--- config.mk ---
export PLATFORM = asap7
export DESIGN_NAME = lcd_sequencer
export DESIGN_NICKNAME = d
export VERILOG_FILES = /design/src/rtl/lcd_sequencer.sv
export SDC_FILE = /design/constraint.sdc
export NUM_CORES = 1
export LEC_CHECK = 0
export ABC_AREA = 1
export BUFFER_PORTS_ARGS = -buffer_cell BUFx2_ASAP7_75t_R
export CAP_MARGIN = 20
export CORE_MARGIN = 1
export CORE_UTILIZATION = 55
export CORNER = BC
export CTS_BUF_LIST = BUFx8_ASAP7_75t_R
export CTS_CLUSTER_DIAMETER = 15
export DETAILED_ROUTE_END_ITERATION = 7
export GPL_TIMING_DRIVEN = 0
export PLACE_DENSITY = 0.83
export SLEW_MARGIN = 20
export SYNTH_ARGS = -nofsm -noshare
export SYNTH_HDL_FRONTEND = slang
export SYNTH_SLANG_ARGS = --single-unit
--- constraint.sdc ---
# times in ps, capacitances in fF
create_clock -name CLK -period 285 [get_ports CLK]
set_clock_uncertainty 10 [all_clocks]
set_input_delay 42.75 -clock CLK [delete_from_list [all_inputs] [get_ports CLK]]
set_output_delay 42.75 -clock CLK [all_outputs]
set_load 0.5 [all_outputs]
--- src/rtl/lcd_sequencer.sv ---
// LCD path control FSM: init, clear, LINE1/LINE2 refresh and setup menu; all outputs registered (1-cycle).
// Optional LCD_E_GEN_EN: LCD_E = registered (STATE != INITIAL_DELAY); otherwise LCD_E is tied low.
`timescale 1ns/1ps
module lcd_sequencer #(
  parameter int unsigned P_INIT_DWELL  = 70,
  parameter int unsigned P_CMD_DWELL   = 30,
  parameter int unsigned P_CLEAR_DWELL = 200,
  parameter int unsigned P_LINE_DWELL  = 20,
  parameter int unsigned P_CHAR_DWELL  = 4
) (
  input  logic        CLK,
  input  logic        RESET,
  input  logic        SETUP_REQ,
  input  logic        TIME_SET_REQ,
  input  logic        TZ_SET_REQ,
  input  logic        EXIT_REQ,
  output logic [3:0]  STATE,
  output logic [31:0] CNT,
  output logic [3:0]  CHAR_CNT,
  output logic        LCD_E
);

  typedef enum logic [3:0] {
    S_INITIAL_DELAY = 4'b0000,
    S_FUNCTION_SET  = 4'b0001,
    S_INITIAL_SETUP = 4'b0010,
    S_CLEAR_SCREEN  = 4'b0011,
    S_SETUP         = 4'b0100,
    S_TIME_SET      = 4'b0101,
    S_TZ_SET        = 4'b0110,
    S_LINE1         = 4'b1000,
    S_LINE2         = 4'b1001
  } state_t;

  localparam logic [31:0] L_INIT_LAST  = 32'(P_INIT_DWELL - 1);
  localparam logic [31:0] L_CMD_LAST   = 32'(P_CMD_DWELL - 1);
  localparam logic [31:0] L_CLEAR_LAST = 32'(P_CLEAR_DWELL - 1);
  localparam logic [31:0] L_LINE_LAST  = 32'(P_LINE_DWELL - 1);
  localparam logic [7:0]  L_CHAR_LAST  = 8'(P_CHAR_DWELL - 1);
  localparam logic [3:0]  L_CHAR_MAX   = 4'd7;

  state_t      r_state;
  state_t      w_state_nxt;
  logic [31:0] r_cnt;
  logic [31:0] w_cnt_inc;
  logic [3:0]  r_char_cnt;
  logic [3:0]  w_char_nxt;
  logic [7:0]  r_char_div;
  logic [7:0]  w_char_div_nxt;
  logic        r_ret_setup;
  logic        w_ret_setup_nxt;
  logic        r_pending;
  logic        w_pending_nxt;
  logic        w_in_line;
  logic        w_pend_eff;
  logic        w_state_chg;

  // A SETUP_REQ landing on the last LINE2 cycle still counts for that LINE2 exit.
  assign w_in_line  = (r_state == S_LINE1) || (r_state == S_LINE2);
  assign w_pend_eff = r_pending | (SETUP_REQ & w_in_line);
  assign w_cnt_inc  = (r_cnt == 32'hFFFF_FFFF) ? r_cnt : r_cnt + 32'd1;

  always_comb begin
    w_state_nxt     = r_state;
    w_ret_setup_nxt = r_ret_setup;
    w_pending_nxt   = w_pend_eff;
    case (r_state)
      S_INITIAL_DELAY: if (r_cnt == L_INIT_LAST) w_state_nxt = S_FUNCTION_SET;
      S_FUNCTION_SET:  if (r_cnt == L_CMD_LAST)  w_state_nxt = S_INITIAL_SETUP;
      S_INITIAL_SETUP: if (r_cnt == L_CMD_LAST)  w_state_nxt = S_CLEAR_SCREEN;
      S_CLEAR_SCREEN: begin
        if (r_cnt == L_CLEAR_LAST) begin
          w_state_nxt = r_ret_setup ? S_SETUP : S_LINE1;
        end
      end
      S_LINE1: if (r_cnt == L_LINE_LAST) w_state_nxt = S_LINE2;
      S_LINE2: begin
        if (r_cnt == L_LINE_LAST) begin
          if (w_pend_eff) begin
            w_state_nxt     = S_CLEAR_SCREEN;
            w_ret_setup_nxt = 1'b1;
            w_pending_nxt   = 1'b0;
          end else begin
            w_state_nxt = S_LINE1;
          end
        end
      end
      S_SETUP: begin
        if (EXIT_REQ) begin
          w_state_nxt     = S_CLEAR_SCREEN;
          w_ret_setup_nxt = 1'b0;
        end else if (TIME_SET_REQ) begin
          w_state_nxt = S_TIME_SET;
        end else if (TZ_SET_REQ) begin
          w_state_nxt = S_TZ_SET;
        end
      end
      S_TIME_SET, S_TZ_SET: begin
        if (EXIT_REQ) begin
          w_state_nxt     = S_CLEAR_SCREEN;
          w_ret_setup_nxt = 1'b1;
        end
      end
      default: w_state_nxt = S_INITIAL_DELAY;
    endcase
  end

  assign w_state_chg = (w_state_nxt != r_state);

  // Character index only advances while staying in SETUP; entry and every other state force 0.
  always_comb begin
    w_char_nxt     = 4'd0;
    w_char_div_nxt = 8'd0;
    if ((w_state_nxt == S_SETUP) && !w_state_chg) begin
      if (r_char_div == L_CHAR_LAST) begin
        w_char_div_nxt = 8'd0;
        w_char_nxt     = (r_char_cnt == L_CHAR_MAX) ? r_char_cnt : r_char_cnt + 4'd1;
      end else begin
        w_char_div_nxt = r_char_div + 8'd1;
        w_char_nxt     = r_char_cnt;
      end
    end
  end

  always_ff @(posedge CLK or posedge RESET) begin
    if (RESET) begin
      r_state     <= S_INITIAL_DELAY;
      r_cnt       <= 32'd0;
      r_char_cnt  <= 4'd0;
      r_char_div  <= 8'd0;
      r_ret_setup <= 1'b0;
      r_pending   <= 1'b0;
    end else begin
      r_state     <= w_state_nxt;
      r_cnt       <= w_state_chg ? 32'd0 : w_cnt_inc;
      r_char_cnt  <= w_char_nxt;
      r_char_div  <= w_char_div_nxt;
      r_ret_setup <= w_ret_setup_nxt;
      r_pending   <= w_pending_nxt;
    end
  end

  assign STATE    = r_state;
  assign CNT      = r_cnt;
  assign CHAR_CNT = r_char_cnt;

`ifdef LCD_E_GEN_EN
  // One cycle late so the strobe lines up with the encoder's registered RS/RW/DATA.
  logic r_lcd_e;
  always_ff @(posedge CLK or posedge RESET) begin
    if (RESET) begin
      r_lcd_e <= 1'b0;
    end else begin
      r_lcd_e <= (r_state != S_INITIAL_DELAY);
    end
  end
  assign LCD_E = r_lcd_e;
`else
  assign LCD_E = 1'b0;
`endif

endmodule

# Yosys cells after proc, flatten, opt, wreduce, memory -nomap -nowiden
# Cells that the tools add are included.
# totals
ff_bits,50
latchBits,0
ramBits,0
mem_bits_ro,0
in_bits,6
out_inout_bits,41
wordCells,70
n_memories,0
# classes
n_addsub,3
n_mul,0
div,0
order_cmp,0
n_eq_ne,24
shifts,0
n_mux,27
bitwise_logic,2
reduce_logical,8
# ops
cell,n
$eq 32x5->1 const B,2
$mux 32,2
$mux 4,15
$add 32x1->32 const B,1
$eq 32x32->1 const B,1
$eq 32x7->1 const B,1
$eq 32x8->1 const B,1
$pmux 4 s8,1
$eq 4x3->1 const B,5
$mux 8,2
$ne 2x2->1 const B,5
$add 8x1->8 const B,1
$eq 4x2->1 const B,2
$eq 4x4->1 const B,2
$eq 8x2->1 const B,1
$mux 1,6
$reduce_and 5->1,1
$add 4x1->4 const B,1
$eq 4x1->1 const B,1
$logic_not 4->1,1
$ne 2x1->1 const B,2
$ne 4x4->1,1
$pmux 1 s3,1
$reduce_bool 3->1,1
other kinds (7),7

# Longest topological paths before layout
# Gate-level depths: netlist (run 1).
# depth
word_depth,12
depth_mapped,14
depth_no_buf,13

# Least setup slack after synthesis (run 1)
# OpenSTA, ideal clock, no wires.
# synth_timing
kind,reg2reg
start,register r_cnt[28] (netlist: CNT[28])
end,register r_cnt[31] (netlist: CNT[31])
setup_time_ps,15.2
arrival_ps,270.7
required_ps,259.8
path_slack_ps,-11.0
stages_incl_launch_ff,14
n_path_buf,1
period_less_slack_ps,296.0
cell_sequence,DFFASRHQNx1 -> NAND2x1 -> NOR2x1 -> NAND2x2 -> NOR2x2 -> NAND2x2 -> AND2x2 -> OAI21x1 -> INVx2 -> OAI21x1 -> AOI21x1 -> NAND2x2 -> BUFx12f -> AOI21x1
# synth_between
elab_chain_len,5
elab_cells_between_ends,17
cone_classes,add/sub (1); eq/ne (7); mux (9)
# synth_lines
item,line,source
from (decl),44,logic [31:0] r_cnt;
from (signal assigned),135,r_cnt <= w_state_chg ? 32'd0 : w_cnt_inc;
$eq 32x5->1 (tied with other cells),"76, 78",
$mux 4 (tied with other cells),78,if (r_cnt == L_LINE_LAST) begin
$pmux 4 s8,67,case (r_state)
$ne 4x4->1,108,assign w_state_chg = (w_state_nxt != r_state);
$ne 2x2->1 (no source line) or $mux 32 (tied branches),--,
# Several ways; a longest one is shown, not always the timed one. The select of a mux whose other input is x is not followed.
# A chain may end at the register's enable or synchronous reset.

# Worst setup path after layout (run 1)
# layout_timing
start,register r_cnt[1] (netlist: CNT[1])
end,register r_cnt[17] (netlist: CNT[17])
# layout_between
elab_chain_len,5
elab_cells_between_ends,17
cone_classes,add/sub (1); eq/ne (7); mux (9)
# layout_lines
item,line,source
$eq 32x5->1 (tied with other cells),"76, 78",
$mux 4 (tied with other cells),78,
$pmux 4 s8 *,67,
via w_state_nxt[1],43,state_t w_state_nxt;
$ne 4x4->1 *,108,
$ne 2x2->1 (no source line) or $mux 32 (tied branches),--,
# The timed path passes the listed nets; every way through them passes the cells marked *. The select of a mux whose other input is x is not followed.

==> impl_results.md, run 1 <==
* Die height at 11.9 um
* DR vias/cell at 6.27
* Post-synthesis cell count at 419
* Comb power frac at 0.046
* Detail Route Antenna Nets at 0
* Area share of the largest cell type after synthesis at 0.354
* Crit-path max FO at 10
* # clock sinks at 50
* FF-to-FF setup slack at 1 ps
* Synth unique cells at 30
* #FFs+latches synth at 50
* Syn. warnings at 1
* Int Power at 249 uW
* Root buffer cell: BUFx8
* Maximum VDD drop at 2.79 mV
* MaxCap Viol Count at 0
* Site row count at 36
* Port Buffer Count at 45
* CTS hold repair buffers at 0
* Share of cells above drive strength 1 at 0.323
* Clock transition at path regs at 15 ps
* Ys flop type: DFFASRHQNx1
* RSZ-0062 raised after global routing: yes
* Setup Viol. Count Final at 0
* HPWL Detailed at 750 um
* Avg Inst Size Synth at 0.128 sq um
* Static leakage at 42.1 nW
* Register area share after synthesis at 0.354
* Fin. Hold Viols at 0
* Post-synthesis cell area at 53.5 sq um
* Total Power at 354 uW
* Die Wd at 11.9 um
* Most frequent cell after synthesis: INVx1
* Final core occ at 0.698
* Hold Path Class: input pin to async pin
* Largest net degree at the start of global routing at 51
* H-tree Lvls at 2
* WHS at 31.9 ps
* Final Instance Count excl. Fillers at 638
* # IOs at 47
* Placed Instances at 585
* CP max-delay cell: DFFASRHQNx1
* Critical Path Most Common Cell: NAND2x2
* Fmax at 3530 MHz
* DP Worst Slack at -37.8 ps
* CTS tree: built
* Relative slew margins at 0.483
* Top cell type by total area after synthesis: DFFASRHQNx1
* P_sw at 105 uW
* CP max stage delay at 45 ps
* Final Worst Setup Slack at 1.33 ps
* Power Density at 5310 nW/um^2
* RD Place Congestion at 0.549
* Crit-path cells: BUFx3, INVx3, NAND2x2, NOR2x1, NAND2x1, NOR2x2, NAND2x2, AND2x2, OAI21x1, NAND2x2, XOR2x2, BUFx4f, AND4x1
* Critical Path End Type: flip-flop
* Drt total wl at 1.06 mm
* Max clock buf depth at 2
* Arrival time of the worst setup path at 298 ps
* Status: finished clean
* NumNets Final at 571
* Vias at 4003
* Starting Density at 0.560
* Congestion Overflow GR at 0
* Post-DP Area at 61.2 sq um
* Pins over their slew limit at 0
* Switching share of power at 0.298
* Num CTS Buffers at 5
* Core Region at 95.5 sq um
* Synth top cells by count: INVx1, NAND2x1, NOR2x1
* DRT iter0 DRCs at 74
* Sequential power share at 0.416
* Worst-Margin Slew at 166 ps
* First-pass GRT wire length at 1.70 mm
* Design Area, Final at 66.7 sq um
* Antenna diodes at 0
* Setup TNS at 0 ps
* Die area at 141 sq um
* Worst Path Class, Setup: flip-flop to flip-flop
* Final period util at 0.995
* Crit path time final at 284 ps
* Clock power share at 0.538
* Top cells by area, synth: DFFASRHQNx1, NAND2x1, NOR2x1
* Gr usage total at 0.0927
* DRC Markers at 0
* DR WL/cell at 1.66 um
* Number of global-route vias before repair at 3757
* Layout area overhead at 24.6%
* Worst EP required at 299 ps
* Async set-reset flop share out of synthesis at 1.00
* Detailed Routing Iterations Pass 1 at 3
* Worst skew pair latency at 38 ps
* CP Launch Type: flip-flop
-- power groups by stage --
stage          clock (mW)  sequential [mW]  combinational [mW]
2_1_floorplan           0            0.151              0.0129
3_3_place_gp            0            0.151              0.0157
3_5_place_dp            0            0.151              0.0160
4_1_cts             0.192            0.147              0.0160
5_1_grt             0.199            0.147              0.0177
6_report            0.190            0.147              0.0163
-- path summary, 6_finish.rpt --
| path | startpoint | end | depth (start not counted) |
|---|---|---|---|
| max | CNT[1] | CNT[17] | 13 |
| min | RESET | r_char_div[3] | 2 |
| max reg2reg | CNT[1] | CNT[17] | 13 |
| min reg2reg | r_char_div[0] | r_char_div[0] | 1 |
| max in group asynchronous | RESET | CNT[20] | 2 |
| min in group CLK | r_char_div[0] | r_char_div[0] | 1 |
-- logic make-up after synthesis --
logic type	share of synthesized area
other cells	0.00163
xor+xnor	0.0509
buf+inv	0.0812
simple gates	0.395
compound gates	0.117
flops	0.354
-- layout make-up --
type                    instances  area (sq um)
repair buffers                 90          7.33
well taps                      72          2.10
tie cells                      51          2.23
plain buffers                   9          1.14
clock buffers                   6          1.05
clock inverters                 2         0.146
multi-input cells             285          30.3
flip-flops and latches         50          19.0
fillers                       479          28.8
inverters                      73          3.41
-- state kept, by name, indices dropped and copies added, names as in the netlist --
| register | cells |
|---|---|
| r_pending | 1 |
| CNT | 32 |
| r_ret_setup | 1 |
| r_char_div | 8 |
| STATE | 4 |
| CHAR_CNT | 4 |
-- critical path: cells and delay by family (launching register included) --
kind            cells  cell delay (ps)
xor+xnor            1               34
compound gates      1               10
simple gates        8              123
flops               1               45
buf+inv             3               44
-- routing by layer --
metal	global-route usage	routed length, um
M7	0	0
M2	0.202	370
M5	0.0232	34
M3	0.203	563
M6	0	0
M4	0.0206	91
-- what timing repair did --
action                                  4_1_cts  5_1_grt
pin swaps                                     5       12
endpoints found under the setup margin       31       38
setup buffers                                21       24
gates resized for setup                       2        6
-- cell usage in the layout, fill, tap and decap left out --
master,count
BUFx3,45
AOI211x1,1
OA21x2,4
INVx1,61
TIEHIx1,50
INVx3,3
AND2x2,23
AND3x2,1
NOR3x1,7
NAND3x1,12
BUFx8,6
AND4x1,14
BUFx6f,5
OR5x1,1
NOR2x2,9
BUFx4f,1
AO21x1,9
DFFASRHQNx1,50
INVx2,10
OAI21x1,27
NAND2x1,55
AND5x1,2
BUFx12f,1
AND3x1,22
OR2x2,1
XNOR2x2,2
AOI21x1,15
TIELOx1,1
INVx4,1
NAND2x2,9
XOR2x2,15
BUFx2,47
OR4x1,3
NOR2x1,53
Power figures use the tool's default switching activity.
==> run 2: changes to the inputs <==
--- a/config.mk
+++ b/config.mk
@@ -5,17 +5,16 @@
 export SDC_FILE = /design/constraint.sdc
 export NUM_CORES = 1
 export LEC_CHECK = 0
-export ABC_AREA = 1
 export BUFFER_PORTS_ARGS = -buffer_cell BUFx2_ASAP7_75t_R
 export CAP_MARGIN = 20
 export CORE_MARGIN = 1
-export CORE_UTILIZATION = 55
+export CORE_UTILIZATION = 54
 export CORNER = BC
 export CTS_BUF_LIST = BUFx8_ASAP7_75t_R
 export CTS_CLUSTER_DIAMETER = 15
 export DETAILED_ROUTE_END_ITERATION = 7
 export GPL_TIMING_DRIVEN = 0
-export PLACE_DENSITY = 0.83
+export PLACE_DENSITY = 0.82
 export SLEW_MARGIN = 20
 export SYNTH_ARGS = -nofsm -noshare
 export SYNTH_HDL_FRONTEND = slang
==> impl_results.md, run 2 <==
* FF-to-FF End: CNT[20]
* Detail Route Antenna Nets at 0
* Top cell type by total area after synthesis: DFFASRHQNx1
* Worst EP required at 299 ps
* Die height at 11.5 um
* R2R depth at 10
* Syn. warnings at 1
* Int Power at 306 uW
* Clock transition at path regs at 15 ps
* M4 routed WL at 93 um
* Pins over their slew limit at 0
* Starting Density at 0.548
* Most frequent cells in the layout: DFFASRHQNx1, TIEHIx1, BUFx2, INVx1, XNOR2x2
* Die Wd at 11.5 um
* Maximum VDD drop at 3.50 mV
* Congestion Overflow GR at 0
* #FFs+latches synth at 50
* Share of cells above drive strength 1 at 0.423
* Max clock buf depth at 2
* Switching share of power at 0.353
* DP Worst Slack at -7.77 ps
* Fillcell total at 494
* Worst R2R Start: CNT[13]
* FF-to-FF setup slack at -0.3 ps
* H-tree Lvls at 2
* Port Buffer Count at 45
* Failing checks: negative setup slack
* Worst-Margin Slew at 176 ps
* RD Place Congestion at 0.564
* Final Worst Setup Slack at -0.263 ps
* Synth top cells by count: DFFASRHQNx1, INVx1, XNOR2x2
* Hold Path Class: input pin to flip-flop
* Sequential power share at 0.363
* Synth unique cells at 32
* RSZ-0062 raised after global routing: yes
* Fmax at 3510 MHz
* Most frequent cell after synthesis: DFFASRHQNx1
* Setup Viol. Count Final at 1
* Post-synthesis cell count at 349
* Comb power frac at 0.266
* Worst Path Class, Setup: flip-flop to flip-flop
* Detailed Routing Iterations Pass 1 at 4
* DR WL/cell at 1.78 um
* Area share of the largest cell type after synthesis at 0.385
* Die area at 133 sq um
* Total Power at 472 uW
* Layout area overhead at 21.7%
* Arrival time of the worst setup path at 299 ps
* MaxCap Viol Count at 0
* Final Instance Count excl. Fillers at 540
* Static leakage at 35.2 nW
* Num CTS Buffers at 5
* Placed Instances at 513
* Crit path time final at 285 ps
* Register area share after synthesis at 0.385
* P_sw at 167 uW
* Worst skew pair latency at 39 ps
* CTS tree: built
* Critical Path End Type: flip-flop
* CTS hold repair buffers at 0
* Number of global-route vias before repair at 3335
* Hold Path End: STATE[2]
* Power Density at 7890 nW/um^2
* Setup TNS at -0.263 ps
* Final core occ at 0.667
* Worst Hold Path Cells at 3
* Clock power share at 0.372
* CP Launch Type: flip-flop
* Site row count at 35
* Top cells by area, synth: DFFASRHQNx1, XNOR2x2, AND4x2
* # IOs at 47
* Fin. Hold Viols at 0
* Post-synthesis cell area at 49.2 sq um
* Root buffer cell: BUFx8
* Final period util at 1.00
* Core Region at 89.8 sq um
* DRT iter0 DRCs at 121
* M3 wire len at 479 um
* WL M2 at 362 um
* HPWL Detailed at 689 um
* Gr usage total at 0.0871
* Status: complete, but fails checks
* Antenna diodes at 0
* NumNets Final at 475
* DRC Markers at 0
* Drt total wl at 960 um
* Avg Inst Size Synth at 0.141 sq um
* HP Start: EXIT_REQ
* Crit-path max FO at 5
* # clock sinks at 50
* First-pass GRT wire length at 1.55 mm
* Async set-reset flop share out of synthesis at 1.00
* Ys flop type: DFFASRHQNx1
* Vias at 3675
* Max reg flops at 32
* Relative slew margins at 0.451
* Largest net degree at the start of global routing at 51
* DR vias/cell at 6.81
## run 2: timing repair
action / in CTS / in global routing
pin swaps: 5 / 13
setup endpoints to repair: 41 / 41
setup buffers: 7 / 11
gates cloned: 1 / 1
resized for setup: 9 / 4
## run 2: routing by layer
| layer | up-vias | share of wire | global-route usage |
|---|---|---|---|
| M1 | 1391 | - | - |
| M2 | 2030 | 0.38 | 0.208 |
| M3 | 226 | 0.50 | 0.175 |
| M4 | 28 | 0.097 | 0.0185 |
| M5 | 0 | 0.026 | 0.0238 |
| M6 | 0 | 0 | 0 |
| M7 | - | 0 | 0 |
## run 2: cell families after synthesis
family / count (synthesis) / share of synthesized area
flops: 50 / 0.385
xor+xnor: 32 / 0.104
buf+inv: 66 / 0.0806
compound gates: 26 / 0.0617
other cells: 2 / 0.00178
simple gates: 173 / 0.366
## run 2: critical path: stages, from the launching register on
cell	delay (ps)
DFFASRHQNx1	43
BUFx6f	14
AND4x1	22
AND5x2	35
AND5x1	35
AOI21x1	8
OR3x2	28
OAI21x1	15
BUFx3	19
BUFx4f	16
AND4x2	24
## run 2: final cells by class
class,count,area [sq um],area share
tie,51,2.23,0.0373
clock inverter,3,0.204,0.00341
buffer,16,1.98,0.0331
timing repair buffer,65,5.18,0.0865
multi-input combinational,231,26.2,0.438
inverter,49,2.16,0.0360
clock buffer,5,0.875,0.0146
sequential,50,19.0,0.317
tap,70,2.04,0.0341
## run 2: worst max-delay path by stage
stage | start | end | slack [ps] | cells past startpoint
after floorplan | CNT[13] | CNT[10] | 10 | 9
after global placement | CNT[8] | CNT[17] | -6 | 9
after detailed placement | CNT[8] | CNT[27] | -8 | 9
after CTS | CNT[13] | CNT[20] | 0.2 | 9
after global routing | CNT[8] | CNT[20] | -3 | 10
final | CNT[13] | CNT[20] | -0.3 | 10
## run 2: metrics by stage
stage / hold WS, ps / area (sq um)
6_report: 22.8 / 59.9
5_1_grt: 22.0 / 59.9
4_1_cts: 20.8 / 58.6
3_5_place_dp: 41.9 / 56.7
3_3_place_gp: 40.2 / 56.6
2_1_floorplan: 37.8 / 51.3
## run 2: power groups by stage
stage | sequential, mW | combinational [mW] | clock [mW]
after floorplan | 0.175 | 0.0910 | 0
after global placement | 0.176 | 0.111 | 0
after detailed placement | 0.175 | 0.111 | 0
after CTS | 0.171 | 0.118 | 0.178
after global routing | 0.172 | 0.131 | 0.185
final | 0.171 | 0.126 | 0.175
